--- src/rtl/bcd_digit_counter_if.sv ---
// Control and display bus between the BCD counter and its neighbours.
// Master drives the control pulses (and direction when down-counting is built in).
// Slave is the counter: it consumes the pulses and drives the digit bus and status.
interface bcd_digit_counter_if;
  logic       start_stop;
  logic       clear;
`ifdef BCD_DIGIT_COUNTER_COUNT_DOWN_EN
  logic       down;
`endif
  logic [3:0] digit;
  logic       digit_sel;
  logic       running;
  logic       wrap;

`ifdef BCD_DIGIT_COUNTER_COUNT_DOWN_EN
  modport master (output start_stop, output clear, output down,
                  input digit, input digit_sel, input running, input wrap);
  modport slave  (input start_stop, input clear, input down,
                  output digit, output digit_sel, output running, output wrap);
`else
  modport master (output start_stop, output clear,
                  input digit, input digit_sel, input running, input wrap);
  modport slave  (input start_stop, input clear,
                  output digit, output digit_sel, output running, output wrap);
`endif
endinterface

--- src/rtl/bcd_digit_counter.sv ---
// Two-digit BCD counter (00-99) with run/stop, prescaler and time-multiplexed digit output.
// Latency: running/count/wrap register one cycle after the causing input; digit is combinational from flops.
// Backpressure: none; inputs are single-cycle pulses and the display bus is always valid BCD.
// Optional: BCD_DIGIT_COUNTER_COUNT_DOWN_EN adds a 'down' input for decrementing with 00->99 wrap.
module bcd_digit_counter #(
  parameter int PRESCALE = 1000,
  parameter int MUX_DIV  = 16
) (
  input logic               clk,
  input logic               rst,
  bcd_digit_counter_if.slave bus
);

  localparam int PW = (PRESCALE > 1) ? $clog2(PRESCALE) : 1;
  localparam int MW = (MUX_DIV > 1) ? $clog2(MUX_DIV) : 1;
  localparam logic [PW-1:0] PRE_LAST = PW'(PRESCALE - 1);
  localparam logic [MW-1:0] MUX_LAST = MW'(MUX_DIV - 1);

  typedef enum logic {IDLE = 1'b0, RUN = 1'b1} state_t;

  state_t        state_q, state_d;
  logic [PW-1:0] presc_q, presc_d;
  logic [MW-1:0] mux_q, mux_d;
  logic [3:0]    ones_q, ones_d;
  logic [3:0]    tens_q, tens_d;
  logic          digit_sel_q, digit_sel_d;
  logic          running_q, running_d;
  logic          wrap_q, wrap_d;
  logic          tick;
  logic          count_down;
  logic          at_limit;

`ifdef BCD_DIGIT_COUNTER_COUNT_DOWN_EN
  assign count_down = bus.down;
`else
  assign count_down = 1'b0;
`endif

  // A step is due on the last prescaler phase, and only while running.
  assign tick = (state_q == RUN) && (presc_q == PRE_LAST);

  // Terminal value for the current direction: 99 going up, 00 going down.
  assign at_limit = count_down ? ((ones_q == 4'd0) && (tens_q == 4'd0))
                               : ((ones_q == 4'd9) && (tens_q == 4'd9));

  // Next-state logic for FSM, prescaler, BCD digits and display mux.
  always_comb begin
    state_d     = state_q;
    presc_d     = presc_q;
    ones_d      = ones_q;
    tens_d      = tens_q;
    wrap_d      = 1'b0;
    mux_d       = mux_q;
    digit_sel_d = digit_sel_q;

    if (bus.start_stop) begin
      state_d = (state_q == IDLE) ? RUN : IDLE;
    end
    running_d = (state_d == RUN);

    // Prescaler holds in IDLE so a resumed run finishes the partial period.
    if (state_q == RUN) begin
      presc_d = tick ? '0 : presc_q + 1'b1;
    end

    if (tick) begin
      if (count_down) begin
        if (ones_q == 4'd0) begin
          ones_d = 4'd9;
          tens_d = (tens_q == 4'd0) ? 4'd9 : tens_q - 4'd1;
        end else begin
          ones_d = ones_q - 4'd1;
        end
      end else begin
        if (ones_q == 4'd9) begin
          ones_d = 4'd0;
          tens_d = (tens_q == 4'd9) ? 4'd0 : tens_q + 4'd1;
        end else begin
          ones_d = ones_q + 4'd1;
        end
      end
      wrap_d = at_limit;
    end

    // Clear wins over a coincident step and suppresses its wrap pulse.
    if (bus.clear) begin
      presc_d = '0;
      ones_d  = 4'd0;
      tens_d  = 4'd0;
      wrap_d  = 1'b0;
    end

    // Display mux free-runs regardless of the FSM.
    if (mux_q == MUX_LAST) begin
      mux_d       = '0;
      digit_sel_d = ~digit_sel_q;
    end else begin
      mux_d = mux_q + 1'b1;
    end
  end

  // All state registers, cleared asynchronously.
  always_ff @(posedge clk or posedge rst) begin
    if (rst) begin
      state_q     <= IDLE;
      presc_q     <= '0;
      mux_q       <= '0;
      ones_q      <= 4'd0;
      tens_q      <= 4'd0;
      digit_sel_q <= 1'b0;
      running_q   <= 1'b0;
      wrap_q      <= 1'b0;
    end else begin
      state_q     <= state_d;
      presc_q     <= presc_d;
      mux_q       <= mux_d;
      ones_q      <= ones_d;
      tens_q      <= tens_d;
      digit_sel_q <= digit_sel_d;
      running_q   <= running_d;
      wrap_q      <= wrap_d;
    end
  end

  assign bus.digit     = digit_sel_q ? tens_q : ones_q;
  assign bus.digit_sel = digit_sel_q;
  assign bus.running   = running_q;
  assign bus.wrap      = wrap_q;

endmodule

--- src/flat_wrapper.sv ---
// flat-port wrapper written by rule: the top's interface ports become plain ports
module bcd_digit_counter_flat 
#(
  parameter int PRESCALE = 1000,
  parameter int MUX_DIV  = 16
)
  (clk, rst, bus_start_stop, bus_clear, bus_digit, bus_digit_sel, bus_running, bus_wrap);
  bcd_digit_counter_if bus_i ();
  input logic clk;
  input logic rst;
  input wire logic [$bits(bus_i.start_stop)-1:0] bus_start_stop;
  input wire logic [$bits(bus_i.clear)-1:0] bus_clear;
  output wire logic [$bits(bus_i.digit)-1:0] bus_digit;
  output wire logic [$bits(bus_i.digit_sel)-1:0] bus_digit_sel;
  output wire logic [$bits(bus_i.running)-1:0] bus_running;
  output wire logic [$bits(bus_i.wrap)-1:0] bus_wrap;
  assign bus_i.start_stop = bus_start_stop;
  assign bus_i.clear = bus_clear;
  assign bus_digit = bus_i.digit;
  assign bus_digit_sel = bus_i.digit_sel;
  assign bus_running = bus_i.running;
  assign bus_wrap = bus_i.wrap;
  bcd_digit_counter #(.PRESCALE(PRESCALE), .MUX_DIV(MUX_DIV)) u_core (.clk(clk), .rst(rst), .bus(bus_i));
endmodule
--- config.mk ---
export PLATFORM = asap7
export DESIGN_NAME = bcd_digit_counter_flat
export DESIGN_NICKNAME = d
export VERILOG_FILES = /design/src/rtl/bcd_digit_counter_if.sv /design/src/rtl/bcd_digit_counter.sv /design/src/flat_wrapper.sv
export SDC_FILE = /design/constraint.sdc
export NUM_CORES = 1
export LEC_CHECK = 0
export BUFFER_PORTS_ARGS = -buffer_cell BUFx3_ASAP7_75t_R
export CAP_MARGIN = 20
export CORE_MARGIN = 0.5
export CORE_UTILIZATION = 55
export CORNER = TC
export CTS_CLUSTER_SIZE = 28
export DETAILED_ROUTE_END_ITERATION = 16
export PLACE_DENSITY = 0.72
export SYNTH_ARGS = -nofsm -noshare
export SYNTH_HDL_FRONTEND = slang
export SYNTH_SLANG_ARGS = --single-unit
--- constraint.sdc ---
# times in ps, capacitances in fF
create_clock -name clk -period 330 [get_ports clk]
set_input_delay 49.5 -clock clk [delete_from_list [all_inputs] [get_ports clk]]
set_output_delay 49.5 -clock clk [all_outputs]
set_load 2 [all_outputs]
; ---- Word-level counts from Yosys, hierarchy flattened
; Cells that the tools add are included.
[op_classes]
n_addsub = 4
n_eq_ne = 4
n_mux = 16
bitwise = 1
reduce_logical = 6
[ops]
columns = operator, count
row1 = $mux W4, 9
row2 = $mux W10, 3
row3 = $add A4 B1 Y4 const B, 3
row4 = $eq A4 B4 Y1 const B, 3
row5 = $add A10 B1 Y10 const B, 1
row6 = $eq A10 B10 Y1 const B, 1
row7 = $reduce_bool A2 Y1, 3
row8 = $mux W1, 4
row9 = $logic_and A1 B1 Y1, 2
row10 = $reduce_and A2 Y1, 1
row11 = $not A1 Y1, 1
[totals]
reg_bits = 25
input_bits = 4
elab_cells = 38

; ---- Longest topological paths before layout
; Gate-level depths: netlist of run 1.
[depth]
ltp_word = 5
depth_mapped = 5

; ---- Worst setup path after synthesis of run 1
; OpenSTA, ideal clock, no wires.
[synth_path]
path_kind = flip-flop to flip-flop
from = register u_core.presc_q[6]
to = register u_core.ones_q[1]
arrival_time_ps = 245.5
required_ps = 307.8
setup_slack_ps = 62.3
stages_incl_launch_ff = 5
path_cell_list = DFFASRHQNx1 > OR4x1 > OR5x1 > OR3x1 > AOI21x1
[synth_via]
elab_chain_len = 3
[synth_rtl]
columns = item, line
row1 = "start, declared", bcd_digit_counter.sv:22  ; logic [PW-1:0] presc_q, presc_d;
row2 = "start signal, assigned", bcd_digit_counter.sv:115  ; presc_q <= presc_d;
row3 = $eq A10 B10 Y1, bcd_digit_counter.sv:40  ; assign tick = (state_q == RUN) && (presc_q == PRE_LAST);
row4 = $logic_and A1 B1 Y1, bcd_digit_counter.sv:40
row5 = $reduce_bool A2 Y1 (no line), -
row6 = "end signal, assigned", bcd_digit_counter.sv:117  ; ones_q <= ones_d;
row7 = "end, declared", bcd_digit_counter.sv:24  ; logic [3:0] ones_q, ones_d;
; No other way between the ends.
; A chain may end at the register's enable or synchronous reset.

; ---- Final worst setup path of run 1
[layout_path]
from = register u_core.tens_q[0]
to = output bus_digit[0]
[layout_via]
elab_chain_len = 1
[layout_rtl]
columns = item, line
row1 = "start, declared", bcd_digit_counter.sv:25  ; logic [3:0] tens_q, tens_d;
row2 = "start signal, assigned", bcd_digit_counter.sv:118  ; tens_q <= tens_d;
row3 = $mux W4, bcd_digit_counter.sv:125  ; assign bus.digit = digit_sel_q ? tens_q : ones_q;
row4 = "end, declared", flat_wrapper.sv:13  ; output wire logic [$bits(bus_i.digit)-1:0] bus_digit;
; No other way between the ends.

==> results.yml, run 1 <==
sta:
  drv_slew: 0
  slew_headroom_pct: 34.0
  setup_tns_ps: 0
  finalCriticalPeriod_ps: 282
  grt_setup_unrepaired: "no"
  clock_skew_ps: 5.33
  max_clock_freq_ghz: 3.54
  final-hold-violation-count: 0
  worstMarginPinSlew_ps: 211
  setup_viol: 0
  fin_crit_sh_pct: 85.5
  hold_ws_ps: 1.71
  setup_slack_ps: 47.7
place:
  dpl-instance-area_um2: 24.7
  placedCellCount: 227
  port_buffers: 10
  place.gp.congestion: 0.503
  dp_slack_ps: 54.4
  dpl.hpwl_um: 266
global_routing:
  grt_pass1_wl_um: 604
  grt.overflow.total: 0
  grt_pass1_vias: 1408
  grt_max_degree: 26
  grtUsageTotal_pct: 9.26
routing:
  drtIter0Drc: 35
  wl_per_cell_um: 1.54
  drt-pass1-iter-count: 2
  drtAntennaViolNets: 0
  vias: 1498
  drc_errors: 0
  viasPerCell: 6.48
  wl_um: 356
pwr:
  combPwrFrac_pct: 22.8
  p_leak_nw: 18.5
  p_total_mw: 0.153
  seq_power_share_pct: 44.9
  clkPwrFrac_pct: 32.3
  p_per_area_nw_per_um2: 6080
  ir_worst_vdd_mv: 2.53
  p_sw_mw: 0.0526
  p_sw_share_pct: 34.4
  p_int_mw: 0.100
layout:
  final_cells: 231
  final_area_um2: 25.1
  drive_gt1_share_pct: 26.5
  utilization_pct: 65.1
  nets: 190
  syn2layout_area_growth_pct: 15.1
  num_antenna_cells: 0
critical_path:
  max_stage_delay_ps: 95
  startpoint: "u_core.tens_q[0]$_DFFE_PP0P_"
  cp_max_fo: 8
  cp-start-kind: "flip-flop"
  r2r_start: "u_core.presc_q[7]$_DFFE_PP0P_"
  crit_type: "flip-flop to output pin"
  path_cells: "INVx1, OA21x2, BUFx3"
  cp-end-kind: "output pin"
  rr_worst_depth: 4
  slowest_stage: "DFFASRHQNx1"
  cp.required_ps: 281
  rrSetupSlack_ps: 49
  cp.arrival_ps: 233
  r2r-end: "u_core.ones_q[1]$_DFFE_PP0P_"
floorplanning:
  rows: 23
  dieArea_um2: 53.2
  initial_core_util_pct: 56.5
  pin_count: 11
  die_h_um: 7.30
  die_w_um: 7.30
  fp.coreArea_um2: 38.6
hold_path:
  holdPathStages: 2
  min_from: "bus_clear"
  holdPathEnd: "u_core.ones_q[1]$_DFFE_PP0P_"
  holdCritPathClass: "input pin to flip-flop"
yosys:
  synth-seq-area-share_pct: 43.5
  synthesis.area_um2: 21.8
  syn_inst: 151
  ys_types: 27
  yosys_warnings: 1
  avgSynthCellArea_um2: 0.144
  synth_top_area_share_pct: 43.5
  synthTopCellsByArea: "DFFASRHQNx1 (43%), OR3x1 (6.0%), XOR2x2 (5.2%)"
  ys_ff_latch: 25
  synth_area_leader_cell: "DFFASRHQNx1"
clock_network:
  cts.repair.resized: 0
  cts_tree: "built"
  hold_buffers: 0
  clockBufferDepth: 2
  cts_setup_buffers: 0
  numClockSinks: 25
  insertion_delay_ps: 51
  clkTransAtPathRegs_ps: 44
  cts-root-buf: "BUFx2"
  htreeDepth: 1
  cts_buffers: 3
run_status:
  outcome: "finished, final reports clean"
run:
  maxCapViolations: 0
[state kept, by name (all words and copies together) (netlist names)]
name / flops
u_core.presc_q: 10
u_core.state_q: 1
u_core.bus.digit_sel: 1
u_core.bus.wrap: 1
u_core.mux_q: 4
u_core.tens_q: 4
u_core.ones_q: 4
[worst max path at each step]
| stage | endpoint | slack, ps | cells past startpoint |
|---|---|---|---|
| CTS | bus_digit[0] | 48 | 3 |
| detailed placement | u_core.ones_q[1]$_DFFE_PP0P_ | 54 | 4 |
| floorplan | u_core.ones_q[1]$_DFFE_PP0P_ | 62 | 4 |
| finish | bus_digit[0] | 48 | 3 |
| global route | bus_digit[0] | 39 | 3 |
| global placement | u_core.ones_q[1]$_DFFE_PP0P_ | 60 | 4 |
[cells in the final DEF, fill, tap and decap left out, types with 3 or more instances in the layout]
cell type    count
AND2x2           8
AND3x1           9
AND4x1           8
AO21x1           3
BUFx2            3
BUFx3           13
DFFASRHQNx1     25
INVx1           15
NAND2x1          7
NOR2x1           7
OA21x2           4
OAI21x1          6
OR2x2            3
OR3x1           15
OR4x1            5
OR4x2            3
OR5x1            3
TIEHIx1         25
XNOR2x2          3
XOR2x2           7
[power by group through the flow]
stage | Combinational, mW | Clock, mW | Sequential (mW)
3_3_place_gp | 0.0347 | 0 | 0.0703
3_5_place_dp | 0.0345 | 0 | 0.0705
5_1_grt | 0.0365 | 0.0524 | 0.0688
4_1_cts | 0.0348 | 0.0498 | 0.0683
6_report | 0.0348 | 0.0493 | 0.0685
2_1_floorplan | 0.0345 | 0 | 0.0669
[Yosys cell counts]
cell and instances:
BUFx2 5, OR5x1 3, AND3x1 9, AND5x1 2
AND4x1 8, OR4x2 3, NAND2x1 7, OR4x1 5
AO221x1 1, XNOR2x2 3, AND2x2 8, DFFASRHQNx1 25
OA211x2 2, OR2x2 3, TIEHIx1 1, OAI21x1 6
INVx1 15, AO21x1 3, AO32x1 2, BUFx6f 2
OR3x1 15, NOR3x1 1, NOR2x1 7, XOR2x2 7
OA31x2 2, OA21x2 4, AOI21x1 2
[cell families after synthesis]
| logic type | after synthesis | share of synthesized area (%) |
|---|---|---|
| AND/OR/NAND/NOR | 71 | 30.8 |
| flip-flops | 25 | 43.5 |
| AO/OA/AOI/OAI | 22 | 12.2 |
| buffers and inverters | 22 | 6.02 |
| XOR/XNOR | 10 | 7.36 |
| other | 1 | 0.201 |
[area by class of cell]
class	count	area, um2
Tie cell	25	1.09
Clock buffer	4	0.423
Tap cell	46	1.34
Inverter	15	0.656
Timing Repair Buffer	13	1.14
Multi-Input combinational cell	103	11.0
Sequential cell	25	9.48
Fill cell	202	13.5
[metal layers]
metal | wire [um] | share of wire [%] | vias up | GRT usage (%)
M1 | - | - | 576 | -
M2 | 139 | 39 | 849 | 20.4
M3 | 190 | 53 | 66 | 20.3
M7 | 0 | 0 | - | 0
M5 | 7 | 2.0 | 0 | 2.87
M4 | 19 | 5.3 | 7 | 1.48
M6 | 0 | 0 | 0 | 0
[worst max-delay path, delay by kind of cell, from the launching register on]
kind,cells,cell delay [ps]
flip-flops,1,95
buffers and inverters,2,56
AO/OA/AOI/OAI,1,30
(Power assumes the default switching activity.)
==> run 2, diff against run 1 <==
--- a/config.mk
+++ b/config.mk
@@ -5,14 +5,15 @@
 export SDC_FILE = /design/constraint.sdc
 export NUM_CORES = 1
 export LEC_CHECK = 0
+export ABC_AREA = 1
 export BUFFER_PORTS_ARGS = -buffer_cell BUFx3_ASAP7_75t_R
 export CAP_MARGIN = 20
 export CORE_MARGIN = 0.5
-export CORE_UTILIZATION = 55
+export CORE_UTILIZATION = 40
 export CORNER = TC
 export CTS_CLUSTER_SIZE = 28
 export DETAILED_ROUTE_END_ITERATION = 16
-export PLACE_DENSITY = 0.72
+export PLACE_DENSITY = 0.55
 export SYNTH_ARGS = -nofsm -noshare
 export SYNTH_HDL_FRONTEND = slang
 export SYNTH_SLANG_ARGS = --single-unit
==> run 2 against run 1 <==
Register-to-register slack worse by 9 ps. Design area up 11%. Sequential share of layout area down 3.8 points. Routed wire length increased by 5.6%. Flip-flop and latch count did not move. Combinational power grew 20%. Clock skew increased by 0.66 ps. Worst setup slack got worse by 12 ps. Sequential power up 1%. Critical path depth rose by 1. Die area grew 48%. Synthesized area is 14% higher. Critical path type unchanged.
==> results.yml, run 2 <==
run_status:
  outcome: "finished, final reports clean"
place:
  dp_slack_ps: 41.5
  dpl-instance-area_um2: 27.6
  port_buffers: 10
  place.gp.congestion: 0.524
  dpl.hpwl_um: 302
clock_network:
  cts.repair.resized: 0
  cts-root-buf: "BUFx2"
  clkTransAtPathRegs_ps: 48
  cts_setup_buffers: 0
  cts_buffers: 3
  clockBufferDepth: 2
  numClockSinks: 25
  cts_tree: "built"
  insertion_delay_ps: 52
  htreeDepth: 1
  hold_buffers: 0
floorplanning:
  pin_count: 11
  initial_core_util_pct: 42.1
  dieArea_um2: 78.6
  die_w_um: 8.87
  die_h_um: 8.87
  rows: 28
  fp.coreArea_um2: 58.8
hold_path:
  holdPathEnd: "u_core.ones_q[0]$_DFFE_PP0P_"
  min_from: "bus_clear"
  holdCritPathClass: "input pin to flip-flop"
  holdPathStages: 2
sta:
  drv_slew: 0
  grt_setup_unrepaired: "no"
  setup_viol: 0
  setup_tns_ps: 0
  slew_headroom_pct: 32.9
  fin_crit_sh_pct: 89.0
  final-hold-violation-count: 0
  setup_slack_ps: 36.2
  finalCriticalPeriod_ps: 294
  max_clock_freq_ghz: 3.40
  worstMarginPinSlew_ps: 215
  clock_skew_ps: 5.99
yosys:
  synth-seq-area-share_pct: 38.3
  synthTopCellsByCount: "INVx1 (28), DFFASRHQNx1 (25), NOR2x1 (24)"
  synth_top_area_share_pct: 38.3
  dominantRegCellSynth: "DFFASRHQNx1"
  ys_types: 24
  synthesis.area_um2: 24.8
  syn_inst: 183
  ys_ff_latch: 25
  synth_area_leader_cell: "DFFASRHQNx1"
  avgSynthCellArea_um2: 0.135
  yosysMostFrequentCell: "INVx1"
  async_flop_share_pct: 100
  yosys_warnings: 1
  synthTopCellsByArea: "DFFASRHQNx1 (38%), NOR2x1 (8.5%), NAND2x1 (7.4%)"
critical_path:
  rr_worst_depth: 6
  cp-end-kind: "output pin"
  cp-start-kind: "flip-flop"
  r2r-end: "u_core.presc_q[9]$_DFFE_PP0P_"
  cp_max_fo: 7
  r2r_start: "u_core.presc_q[0]$_DFFE_PP0P_"
  cp.required_ps: 281
  crit_type: "flip-flop to output pin"
  rrSetupSlack_ps: 39
  cp.arrival_ps: 244
layout:
  largest_reg_flops: 10
  regMostFlops: "u_core.presc_q"
  drive_gt1_share_pct: 19.5
  utilization_pct: 47.4
  layout_commonest_cell: "INVx1"
  final_area_um2: 27.9
  syn2layout_area_growth_pct: 12.7
  mostFrequentLayoutCells: "INVx1 (28), DFFASRHQNx1 (25), TIEHIx1 (25)"
  nets: 220
  num_antenna_cells: 0
  num-fill-cells: 320
pwr:
  p_total_mw: 0.152
  ir_worst_vdd_mv: 1.65
  p_per_area_nw_per_um2: 5430
  p_leak_nw: 19.2
routing:
  drt-pass1-iter-count: 3
  drtIter0Drc: 24
  wl_per_cell_um: 1.39
  viasPerCell: 5.42
  wl_um: 376
  drc_errors: 0
  drtAntennaViolNets: 0
  vias: 1469
global_routing:
  grt_max_degree: 26
  grtUsageTotal_pct: 6.48
  grt_pass1_vias: 1456
  grt.overflow.total: 0
  grt_pass1_wl_um: 638
run:
  maxCapViolations: 0
[run 2: cells by family after synthesis]
family,share of synthesized area [%]
simple gates,33.2
buf+inv,8.72
other cells,0.177
compound gates,14.4
flops,38.3
xor+xnor,5.18
[run 2: metrics by stage]
step           cells  hold slack (ps)
6_report         271             6.71
5_1_grt          271             5.43
4_1_cts          271             5.73
3_5_place_dp     267             52.6
3_3_place_gp     267             52.1
2_1_floorplan    207             50.9
[run 2: worst max-delay path: stages (launching register included)]
cell	delay, ps
DFFASRHQNx1	94
INVx1	37
NOR2x1	16
AO21x1	25
BUFx3	20
[run 2: worst max path at each step]
stage / from / to / slack (ps) / depth (start not counted)
floorplan: u_core.presc_q[0]$_DFFE_PP0P_ / u_core.tens_q[3]$_DFFE_PP0P_ / 87 / 7
detailed placement: u_core.presc_q[5]$_DFFE_PP0P_ / u_core.tens_q[3]$_DFFE_PP0P_ / 42 / 6
finish: u_core.bus.digit_sel$_DFFE_PP0P_ / bus_digit[0] / 36 / 4
global route: u_core.presc_q[0]$_DFFE_PP0P_ / u_core.tens_q[3]$_DFFE_PP0P_ / 27 / 6
global placement: u_core.presc_q[0]$_DFFE_PP0P_ / u_core.presc_q[9]$_DFFE_PP0P_ / 50 / 6
CTS: u_core.bus.digit_sel$_DFFE_PP0P_ / bus_digit[0] / 34 / 4
[run 2: area by class of cell]
type / count / area [um2] / share of cell area (%)
clock inverter: 1 / 0.0875 / 0.314
multi-input combinational: 120 / 13.1 / 46.9
timing repair buffer: 11 / 0.962 / 3.45
tie: 25 / 1.09 / 3.92
inverter: 30 / 1.34 / 4.81
sequential: 25 / 9.48 / 34.0
tap: 56 / 1.63 / 5.85
clock buffer: 3 / 0.219 / 0.784
[run 2: power by group]
group / internal, mW / switching [mW] / total, mW
sequential: 0.0613 / 0.00802 / 0.0693
clock: 0.0110 / 0.0293 / 0.0404
combinational: 0.0162 / 0.0257 / 0.0418
total: 0.0885 / 0.0630 / 0.152
[run 2: per-layer routing]
metal / wire [um] / part of all wire, % / global-route usage, % / vias to the layer above
M4: 14 / 3.7 / 1.06 / 7
M3: 206 / 55 / 14.6 / 33
M5: 6 / 1.6 / 1.55 / 0
M6: 0 / 0 / 0 / 0
M2: 149 / 40 / 14.0 / 826
M1: - / - / - / 603
M7: 0 / 0 / 0 / -
==> run 3, diff against run 2 <==
==> constraint.sdc (replaced) <==
# times in ps, capacitances in fF
create_clock -name clk -period 330 [get_ports clk]
set_input_delay 16.5 -clock clk [delete_from_list [all_inputs] [get_ports clk]]
set_output_delay 16.5 -clock clk [all_outputs]
set_load 2 [all_outputs]
==> run 3 against run 2 <==
Worst setup slack improved by 3.7 ps. Non-clock buffer count increased by 4. Final cell count increased by 1.5%. Sequential share of layout area decreased by 0.35 points. Power increased by 0.64%. Via count increased by 1.6%. Sequential power about the same. First-iteration DRC count decreased by 29%. Routed wire length increased by 0.53%. Flip-flop and latch count unchanged. Design area increased by 1.0%. Critical path type is now flip-flop to flip-flop. Critical endpoint is now u_core.presc_q[9]$_DFFE_PP0P_. Largest power group unchanged.
==> results.yml, run 3 (synthesis results as in run 2) <==
hold_path:
  min_from: "bus_clear"
  holdPathEnd: "u_core.ones_q[2]$_DFFE_PP0P_"
  holdPathStages: 4
  holdCritPathClass: "input pin to flip-flop"
sta:
  slew_headroom_pct: 32.9
  hold_ws_ps: 0.615
  max_clock_freq_ghz: 3.45
  fin_crit_sh_pct: 87.9
  setup_slack_ps: 39.9
  grt_setup_unrepaired: "no"
  setup_viol: 0
  drv_slew: 0
  setup_tns_ps: 0
  clock_skew_ps: 6.07
  final-hold-violation-count: 0
  finalCriticalPeriod_ps: 290
  worstMarginPinSlew_ps: 215
routing:
  drtIter0Drc: 17
  vias: 1493
  viasPerCell: 5.43
  drtAntennaViolNets: 0
  wl_um: 378
  wl_per_cell_um: 1.37
  drt-pass1-iter-count: 2
  drc_errors: 0
clock_network:
  cts_setup_buffers: 0
  htreeDepth: 1
  insertion_delay_ps: 52
  clkTransAtPathRegs_ps: 48
  cts-root-buf: "BUFx2"
  numClockSinks: 25
  cts_tree: "built"
  hold_buffers: 4
  clockBufferDepth: 2
  cts.repair.resized: 0
  cts_buffers: 3
critical_path:
  cp.arrival_ps: 325
  crit_family: "compound AO/OA/AOI/OAI gates"
  rrSetupSlack_ps: 40
  path_buf_inv: 0
  path_depth: 6
  cp-end-kind: "flip-flop"
  cp-start-kind: "flip-flop"
  max_stage_delay_ps: 88
  slowest_stage: "DFFASRHQNx1"
  r2r-end: "u_core.presc_q[9]$_DFFE_PP0P_"
  crit_path_frequent_cell: "NOR2x2"
  path_cells: "NOR2x2, NAND2x2, NOR2x1, AOI21x1, OAI21x1, NOR2x2"
  cp.required_ps: 365
  cp_max_fo: 13
  r2r_start: "u_core.presc_q[0]$_DFFE_PP0P_"
  crit_type: "flip-flop to flip-flop"
  rr_worst_depth: 6
floorplanning:
  pin_count: 11
  die_w_um: 8.87
  initial_core_util_pct: 42.1
  rows: 28
  dieArea_um2: 78.6
  die_h_um: 8.87
  fp.coreArea_um2: 58.8
place:
  placedCellCount: 267
  place.gp.congestion: 0.524
  dpl.hpwl_um: 302
  dp_slack_ps: 41.5
  port_buffers: 10
layout:
  final_cells: 275
  nets: 224
  drive_gt1_share_pct: 21.0
  regMostFlops: "u_core.presc_q"
  layout_commonest_cell: "INVx1"
  largest_reg_flops: 10
  mostFrequentLayoutCells: "INVx1 (28), DFFASRHQNx1 (25), TIEHIx1 (25)"
  syn2layout_area_growth_pct: 13.8
  num_antenna_cells: 0
global_routing:
  grt.overflow.total: 0
  grt_max_degree: 26
  grt_pass1_vias: 1466
  grt_pass1_wl_um: 644
  grtUsageTotal_pct: 6.53
pwr:
  p_per_area_nw_per_um2: 5410
  p_leak_nw: 19.4
  ir_worst_vdd_mv: 1.66
run_status:
  outcome: "finished, final reports clean"
run:
  maxCapViolations: 0
[run 3: worst max path at each step]
| stage | start | endpoint | slack [ps] |
|---|---|---|---|
| after floorplan | u_core.presc_q[0]$_DFFE_PP0P_ | u_core.tens_q[3]$_DFFE_PP0P_ | 87 |
| after global placement | u_core.presc_q[0]$_DFFE_PP0P_ | u_core.presc_q[9]$_DFFE_PP0P_ | 50 |
| after detailed placement | u_core.presc_q[5]$_DFFE_PP0P_ | u_core.tens_q[3]$_DFFE_PP0P_ | 42 |
| after CTS | u_core.presc_q[0]$_DFFE_PP0P_ | u_core.presc_q[9]$_DFFE_PP0P_ | 37 |
| after global routing | u_core.presc_q[0]$_DFFE_PP0P_ | u_core.tens_q[3]$_DFFE_PP0P_ | 27 |
| final | u_core.presc_q[0]$_DFFE_PP0P_ | u_core.presc_q[9]$_DFFE_PP0P_ | 40 |
[run 3: per-layer routing]
metal  vias to the layer above  share of wire [%]  GRT usage (%)  routed length [um]
M1                         611                  -              -                   -
M2                         843                 40           14.1                 152
M3                          32                 54           14.6                 205
M4                           7                3.4           1.06                  13
M5                           0                1.6           1.55                   6
M6                           0                  0              0                   0
M7                           -                  0              0                   0
[run 3: where the power goes]
part | switching [mW] | internal [mW]
logic | 0.0258 | 0.0168
registers | 0.00802 | 0.0613
clock network | 0.0295 | 0.0110
[run 3: area by class of cell]
cell class	instances	area, um2
fillers	320	30.6
multi-input cells	120	13.1
flip-flops and latches	25	9.48
well taps	56	1.63
inverters	30	1.34
repair buffers	15	1.25
tie cells	25	1.09
clock buffers	3	0.219
clock inverters	1	0.0875
[run 3: through the flow]
step                utilization, %  power (mW)  area, um2
floorplan                        -       0.110       25.8
global placement              46.9       0.113       27.6
detailed placement            46.9       0.113       27.6
CTS                           47.9       0.155       28.2
global route                  47.9       0.159       28.2
finish                        47.9       0.152       28.2
[run 3: worst min-delay path: cells and delay by family]
family                 cells  cell delay [ps]
AOI/OAI and AO/OA          1               17
buffers and inverters      2               34
and+or+nand+nor            1                8
